$ cat config.mk
export PLATFORM = asap7
export DESIGN_NAME = sha256_digest_streamer_flat
export DESIGN_NICKNAME = d
export VERILOG_FILES = /design/src/rtl/sha256_pkg.sv /design/src/rtl/sha256_digest_streamer_if.sv /design/src/rtl/sha256_hex_nibble.sv /design/src/rtl/sha256_digest_streamer.sv /design/src/flat_wrapper.sv
export SDC_FILE = /design/constraint.sdc
export NUM_CORES = 1
export LEC_CHECK = 0
export BUFFER_PORTS_ARGS = -buffer_cell BUFx2_ASAP7_75t_R
export CORE_MARGIN = 1.2
export CORE_UTILIZATION = 54
export CORNER = TC
export DETAILED_ROUTE_END_ITERATION = 10
export PLACE_DENSITY_LB_ADDON = 0.15
export SLEW_MARGIN = 20
export SYNTH_ARGS = -nofsm -noshare
export SYNTH_HDL_FRONTEND = slang
export SYNTH_SLANG_ARGS = --single-unit
$ cat constraint.sdc
# times in ps, capacitances in fF
create_clock -name clk -period 941 [get_ports clk]
set_input_delay 141.15 -clock clk [delete_from_list [all_inputs] [get_ports clk]]
set_output_delay 141.15 -clock clk [all_outputs]
set_load 2 [all_outputs]
$ cat src/rtl/sha256_pkg.sv
// ============================================================================
// Module   : sha256_pkg
// Brief    : Shared constants and streamer state type for the SHA-256 digest
//            output path.
// Revision : 1.0
// ============================================================================
`default_nettype none

package sha256_pkg;

  localparam int DIGEST_BITS  = 256;
  localparam int DIGEST_BYTES = DIGEST_BITS / 8;

  localparam logic [7:0] c_ascii_zero    = 8'h30;
  localparam logic [7:0] c_ascii_lower_a = 8'h61;

  typedef enum logic [1:0] {
    ST_IDLE    = 2'd0,
    ST_SEND    = 2'd1,
    ST_DRAINED = 2'd2
  } stream_state_e;

endpackage

`default_nettype wire

$ cat src/rtl/sha256_digest_streamer_if.sv
// ============================================================================
// Module   : sha256_digest_streamer_if
// Brief    : 8-bit valid/ready byte stream carrying the digest off chip.
// Revision : 1.0
// ============================================================================
`default_nettype none

interface sha256_digest_streamer_if;

  logic [7:0] byte_out;
  logic       byte_valid;
  logic       byte_ready;
  logic       byte_last;

  modport master (
    output byte_out,
    output byte_valid,
    output byte_last,
    input  byte_ready
  );

  modport slave (
    input  byte_out,
    input  byte_valid,
    input  byte_last,
    output byte_ready
  );

endinterface

`default_nettype wire

$ cat src/rtl/sha256_hex_nibble.sv
// ============================================================================
// Module   : sha256_hex_nibble
// Brief    : Maps a 4-bit nibble to its lowercase ASCII hex character.
// Revision : 1.0
// ============================================================================
`default_nettype none

module sha256_hex_nibble
  import sha256_pkg::*;
(
  input  logic [3:0] i_nibble,
  output logic [7:0] o_ascii
);

  always_comb begin
    if (i_nibble < 4'd10) begin
      o_ascii = c_ascii_zero + {4'b0000, i_nibble};
    end else begin
      o_ascii = c_ascii_lower_a + {4'b0000, i_nibble} - 8'd10;
    end
  end

endmodule

`default_nettype wire

$ cat src/rtl/sha256_digest_streamer.sv
// ============================================================================
// Module   : sha256_digest_streamer
// Brief    : Captures the digest on the first rise of hash_done and streams it
//            MSB byte first over a valid/ready byte interface, with replay.
//            Define SHA256_OUT_HEX_ASCII_EN to emit lowercase ASCII hex pairs.
// Revision : 1.0
// ============================================================================
`default_nettype none

module sha256_digest_streamer
  import sha256_pkg::*;
#(
  parameter int DIGEST_BITS = 256
) (
  input  logic                   clk,
  input  logic                   rst,
  input  logic [DIGEST_BITS-1:0] hash_in,
  input  logic                   hash_done,
  input  logic                   replay,
  sha256_digest_streamer_if.master stream,
  output logic                   busy,
  output logic                   have_digest
);

  localparam int DIGEST_BYTES = DIGEST_BITS / 8;
`ifdef SHA256_OUT_HEX_ASCII_EN
  localparam int N_XFER = 2 * DIGEST_BYTES;
`else
  localparam int N_XFER = DIGEST_BYTES;
`endif
  localparam int IDX_W    = $clog2(N_XFER);
  localparam int BYTE_W   = $clog2(DIGEST_BYTES);
  localparam logic [IDX_W-1:0] c_last_idx = IDX_W'(N_XFER - 1);

  stream_state_e          r_state;
  logic [DIGEST_BITS-1:0] r_digest;
  logic [IDX_W-1:0]       r_idx;
  logic                   r_done_prev;
  logic                   r_byte_valid;
  logic                   r_byte_last;
  logic                   r_have_digest;

  logic                   w_capture;
  logic                   w_xfer;
  logic [BYTE_W-1:0]      w_byte_idx;
  logic [7:0]             w_bytes [DIGEST_BYTES];
  logic [7:0]             w_byte;

  assign w_capture = hash_done & ~r_done_prev;
  assign w_xfer    = r_byte_valid & stream.byte_ready;

  // Byte 0 is the most significant byte of the digest.
  for (genvar gi = 0; gi < DIGEST_BYTES; gi++) begin : g_bytes
    assign w_bytes[gi] = r_digest[DIGEST_BITS-1-8*gi -: 8];
  end

`ifdef SHA256_OUT_HEX_ASCII_EN
  logic [3:0] w_nibble;
  logic [7:0] w_char;

  // Even character index carries the high nibble of the byte.
  assign w_byte_idx = r_idx[IDX_W-1:1];
  assign w_byte     = w_bytes[w_byte_idx];
  assign w_nibble   = r_idx[0] ? w_byte[3:0] : w_byte[7:4];

  sha256_hex_nibble u_hex_nibble (
    .i_nibble (w_nibble),
    .o_ascii  (w_char)
  );

  assign stream.byte_out = w_char;
`else
  assign w_byte_idx      = r_idx;
  assign w_byte          = w_bytes[w_byte_idx];
  assign stream.byte_out = w_byte;
`endif

  assign stream.byte_valid = r_byte_valid;
  assign stream.byte_last  = r_byte_last;
  assign busy              = (r_state == ST_SEND);
  assign have_digest       = r_have_digest;

  always_ff @(posedge clk or posedge rst) begin
    if (rst) begin
      r_state       <= ST_IDLE;
      r_digest      <= '0;
      r_idx         <= '0;
      r_done_prev   <= 1'b0;
      r_byte_valid  <= 1'b0;
      r_byte_last   <= 1'b0;
      r_have_digest <= 1'b0;
    end else begin
      r_done_prev <= hash_done;
      case (r_state)
        ST_IDLE: begin
          if (w_capture) begin
            r_digest      <= hash_in;
            r_idx         <= '0;
            r_have_digest <= 1'b1;
            r_byte_valid  <= 1'b1;
            r_byte_last   <= (c_last_idx == '0);
            r_state       <= ST_SEND;
          end
        end
        ST_SEND: begin
          if (w_xfer) begin
            if (r_idx == c_last_idx) begin
              r_idx        <= '0;
              r_byte_valid <= 1'b0;
              r_byte_last  <= 1'b0;
              r_state      <= ST_DRAINED;
            end else begin
              r_idx       <= r_idx + IDX_W'(1);
              r_byte_last <= ((r_idx + IDX_W'(1)) == c_last_idx);
            end
          end
        end
        ST_DRAINED: begin
          // Capture events are deliberately ignored here: the digest is kept until reset.
          if (replay) begin
            r_idx        <= '0;
            r_byte_valid <= 1'b1;
            r_byte_last  <= (c_last_idx == '0);
            r_state      <= ST_SEND;
          end
        end
        default: begin
          r_state      <= ST_IDLE;
          r_byte_valid <= 1'b0;
          r_byte_last  <= 1'b0;
        end
      endcase
    end
  end

endmodule

`default_nettype wire

$ cat src/flat_wrapper.sv
// flat-port wrapper written by rule: the top's interface ports become plain ports
module sha256_digest_streamer_flat import sha256_pkg::*;
#(
  parameter int DIGEST_BITS = 256
)
  (clk, rst, hash_in, hash_done, replay, busy, have_digest, stream_byte_out, stream_byte_valid, stream_byte_last, stream_byte_ready);
  sha256_digest_streamer_if stream_i ();
  input  logic clk;
  input  logic rst;
  input  logic [DIGEST_BITS-1:0] hash_in;
  input  logic hash_done;
  input  logic replay;
  output logic busy;
  output logic have_digest;
  output wire logic [$bits(stream_i.byte_out)-1:0] stream_byte_out;
  output wire logic [$bits(stream_i.byte_valid)-1:0] stream_byte_valid;
  output wire logic [$bits(stream_i.byte_last)-1:0] stream_byte_last;
  input wire logic [$bits(stream_i.byte_ready)-1:0] stream_byte_ready;
  assign stream_byte_out = stream_i.byte_out;
  assign stream_byte_valid = stream_i.byte_valid;
  assign stream_byte_last = stream_i.byte_last;
  assign stream_i.byte_ready = stream_byte_ready;
  sha256_digest_streamer #(.DIGEST_BITS(DIGEST_BITS)) u_core (.clk(clk), .rst(rst), .hash_in(hash_in), .hash_done(hash_done), .replay(replay), .stream(stream_i), .busy(busy), .have_digest(have_digest));
endmodule
# ---- After elaboration in Yosys (flattened, before gate mapping)
# Index checks and enable logic that the tools add are counted.
dict set report op_classes {
  addsub 1
  order_cmp 1
  n_eq_ne 8
  muxes 23
  n_bitwise 4
  reduce_logical 6
}
# op n
set ops {}
lappend ops {{$bmux W8 S5} 1}
lappend ops {{$mux W5} 4}
lappend ops {{$mux W8} 2}
lappend ops {{$pmux W5 S3} 1}
lappend ops {{$eq A5 B5 Y1 const B} 2}
lappend ops {{$mux W1} 8}
lappend ops {{$mux W2} 4}
lappend ops {{$reduce_and A4 Y1} 2}
lappend ops {{$ge A6 B6 Y1 const B} 1}
lappend ops {{$ne A2 B1 Y1 const B} 3}
lappend ops {{$not A5 Y6} 1}
lappend ops {{$pmux W1 S3} 2}
lappend ops {{$pmux W2 S3} 1}
lappend ops {{$add A5 B1 Y5 const B} 1}
lappend ops {{$reduce_and A3 Y1} 1}
lappend ops {{$reduce_bool A3 Y1} 1}
lappend ops {{$and A1 B1 Y1} 2}
lappend ops {{$eq A2 B1 Y1 const B} 1}
lappend ops {{$eq A2 B2 Y1 const B} 1}
lappend ops {{$logic_not A2 Y1} 1}
lappend ops {{$ne A2 B2 Y1 const B} 1}
lappend ops {{$reduce_and A2 Y1} 1}
lappend ops {{$not A1 Y1} 1}
dict set report word_totals {
  regBits 267
  inputBits 261
  out_inout_bits 12
  word_cells 50
}

# ---- Logic depth before layout (Yosys ltp)
dict set report logic_depth {
  ltp_word 5
  mapped_depth 7
  depth_no_buf 5
}

# ---- Worst setup path after synthesis
# Ideal clock, no wire load.
dict set report synth_timing {
  kind {register to output}
  start {register u_core.r_idx[0]}
  end {output stream_byte_out[0]}
  t_arrival_ps 248.9
  t_required_ps 799.8
  setup_slack_ps 551.0
  path_stages_with_launch 7
  path_buffers 1
  path_cell_list {DFFASRHQNx1 > INVx2 > BUFx2 > NAND2x1 > AO33x2 > OR4x1 > AND4x1}
}
dict set report synth_between {
  elab_chain_len 4
}
# element line
set synth_rtl {}
lappend synth_rtl {{start: declaration} sha256_digest_streamer.sv:37} ;# logic [IDX_W-1:0] r_idx;
lappend synth_rtl {{start signal: assignment} sha256_digest_streamer.sv:113} ;# r_idx <= r_idx + IDX_W'(1);
lappend synth_rtl {{$not A5 Y6 (not written as such)} sha256_digest_streamer.sv:74} ;# assign w_byte = w_bytes[w_byte_idx];
lappend synth_rtl {{$bmux W8 S5} sha256_digest_streamer.sv:74}
lappend synth_rtl {{$mux W8 (not written as such) (2 in a row)} sha256_digest_streamer.sv:74}
lappend synth_rtl {{end: declaration} flat_wrapper.sv:15} ;# output wire logic [$bits(stream_i.byte_out)-1:0] stream_byte_out;
# No other way between the ends. The select of a mux whose other input is x is not followed.

# ---- Worst setup path in the final report
dict set report layout_timing {
  start {register u_core.r_idx[0]}
  end {output stream_byte_out[7]}
}
# The elaborated chain is that of the path after synthesis.

==> out/results.tsv <==
metric	value	unit
Worst EP required	800	ps
drt total wl	5000	um
pwr/cell area	4270	nW/um2
Worst slew margin	8.41	%
gr ovfl total	0	
Period minus WS final	654	ps
final hold viol count	0	
Pre-antenna DRT Iters	4	
hold_ws	47.8	ps
status	complete, no violations	
RSZ-0062 raised after global routing	no	
# diodes	0	
FMAX	1530	MHz
Starting Density	54.5	%
Worst-Skew Late Latency	98	ps
adder-cell area share of the yosys netlist	0	%
xor/xnor share of the synthesized area	0	%
Netlist cell types	30	
total CTS buffers	34	
Post-route DRC	0	
Placed Area	229	um2
WS Path Type	flip-flop to output port	
crit path capture	stream_byte_out[7]	
count leader, synth	NAND2x1	
crit start category	flip-flop	
largest family of logic cells by synthesized area	compound AO/OA/AOI/OAI gates	
Tcrit/Tclk final	69.5	%
Clock Path Buffers	3	
die width	21.7	um
hold path startpoint	hash_done	
Setup Fix Bufs, Post-CTS	0	
first-pass GRT wire length	7560	um
r2r endpoint	u_core.r_digest[240]	
Max rail drop VDD	1.70	mV
H-Tree Level Count	2	
ys flop type	DFFASRHQNx1	
CTS resizes	0	
cts-stage hold buffer count	0	
HP Class	input port to flip-flop	
Synth Cell Area	202	um2
share of cells above drive strength 1	40.3	%
clock-pin slew on the worst setup and hold paths	15	ps
Area Overhead vs Synth	19.0	%
Avg Cell Area, Syn	0.150	um2
Routed Antenna Nets	0	
I/O Pins	273	
vias in the first global route	13200	
pin count of the biggest net entering global routing	178	
CTS tree	built	
WL/cell	2.50	um
DP Wirelength	3650	um
final net count	2092	
Via density	7.27	
Max Cap Viol	0	
Seq/Total Area, Yosys	50.0	%
CTS sink cnt	266	
IO buf count	272	
simple-gate portion of the synthesized area	21.5	%
CP max FO	164	
initial DRC count	473	
Core Region	370	um2
cells after synthesis	1345	
clk_skew	7.97	ps
synth cell count leaders	NAND2x1 (390), OA21x2 (273), DFFASRHQNx1 (266)	
RePlAce Congestion	0.588	
detailed-routing wirelength on M2	1720	um
via count	14500	
Synth area leader	DFFASRHQNx1	
nature of the critical path endpoint	output port	
reg2reg path depth	6	
Slew @ Worst Pin	293	ps
Post-Place Cells	1932	
Reg-to-Reg Start	u_core.r_state[0]	
WP data arrival	513	ps
share of flip-flops with an asynchronous set or reset	100	%
Setup TNS	0	ps
M3 routed WL	2410	um
synthesized flop and latch total	266	
fin util	64.9	%
M4 wire len	606	um
Yosys warning count	1	
flop-to-flop setup slack	467	ps
Compound-Gate Fraction of Synth Area	21.9	%
die area	472	um2
synth top area cells	DFFASRHQNx1 (50%), NAND2x1 (17%), OA21x2 (14%)	
area share of the largest cell type after synthesis	50.0	%
# setup viols final	0	
pins over their slew limit	0	
crit path from	u_core.r_idx[0]	
Root Buffer	BUFx4	
Post-Layout Cell Count	1997	
fillcell total	2031	
die span in y	21.7	um
final instance area	240	um2
num rows	71	
All-Layer GR Usage	12.6	%
Static Leak	0.191	uW
[layout make-up]
cell class / count / area [um2] / share of cell area, %
clock buffers: 59 / 9.11 / 3.80
well taps: 142 / 4.14 / 1.73
clock inverters: 1 / 0.0875 / 0.0365
multi-input cells: 901 / 87.5 / 36.5
tie cells: 266 / 11.6 / 4.85
inverters: 76 / 3.47 / 1.45
flip-flops and latches: 266 / 101 / 42.0
repair buffers: 286 / 23.2 / 9.67
[routing by layer]
metal	global-route usage [%]	vias up	share of wire, %
M1	-	5214	-
M2	28.7	8098	34
M3	24.8	1006	48
M4	4.17	197	12
M5	4.39	0	5.1
M6	0	0	0
M7	0	-	0
[cells in the final DEF (no fill, tap or decap), drive strengths merged, types with 10 or more instances in the layout]
master and instances:
NAND2 390, BUF 345, OA21 273, DFFASRHQN 266, TIEHI 266, INV 77
OA211 64, AO21 38, AND2 37, OR4 21, OR3 16, AO33 16
AOI22 16, AND4 10
[power by group]
part	internal (uW)	switching [uW]
registers	362	40.2
clock network	182	121
logic	164	153
[registers in the layout (all words and copies together) (netlist names)]
register / flops
u_core.r_state: 2
u_core.have_digest: 1
u_core.r_idx: 5
u_core.r_digest: 256
u_core.r_done_prev: 1
u_core.stream.byte_last: 1
[metrics by stage]
step | total power [uW] | setup WS, ps
5_1_grt | 1050 | 280
6_report | 1020 | 287
4_1_cts | 1020 | 303
2_1_floorplan | 670 | 65.1
3_3_place_gp | 719 | 417
3_5_place_dp | 720 | 408
[logic make-up after synthesis]
kind of cell / after synthesis
buffers and inverters: 177
AO/OA/AOI/OAI: 413
flip-flops: 266
other: 1
AND/OR/NAND/NOR: 488
[worst max-delay path, cell delays in order (launching register included)]
cell         delay, ps
DFFASRHQNx1         74
BUFx10              61
AND2x2              63
AO21x1              28
AOI22x1             17
OA21x2              29
AND4x1              37
BUFx2               25
[worst min path at each step]
stage	end	slack (ps)	cells after the start
after floorplan	u_core.have_digest	54	1
after global placement	u_core.have_digest	56	1
after detailed placement	u_core.have_digest	57	1
after CTS	u_core.r_done_prev	44	1
after global routing	u_core.r_done_prev	40	1
final	u_core.r_done_prev	48	1
No activity file was read; power rests on OpenSTA's default activity.
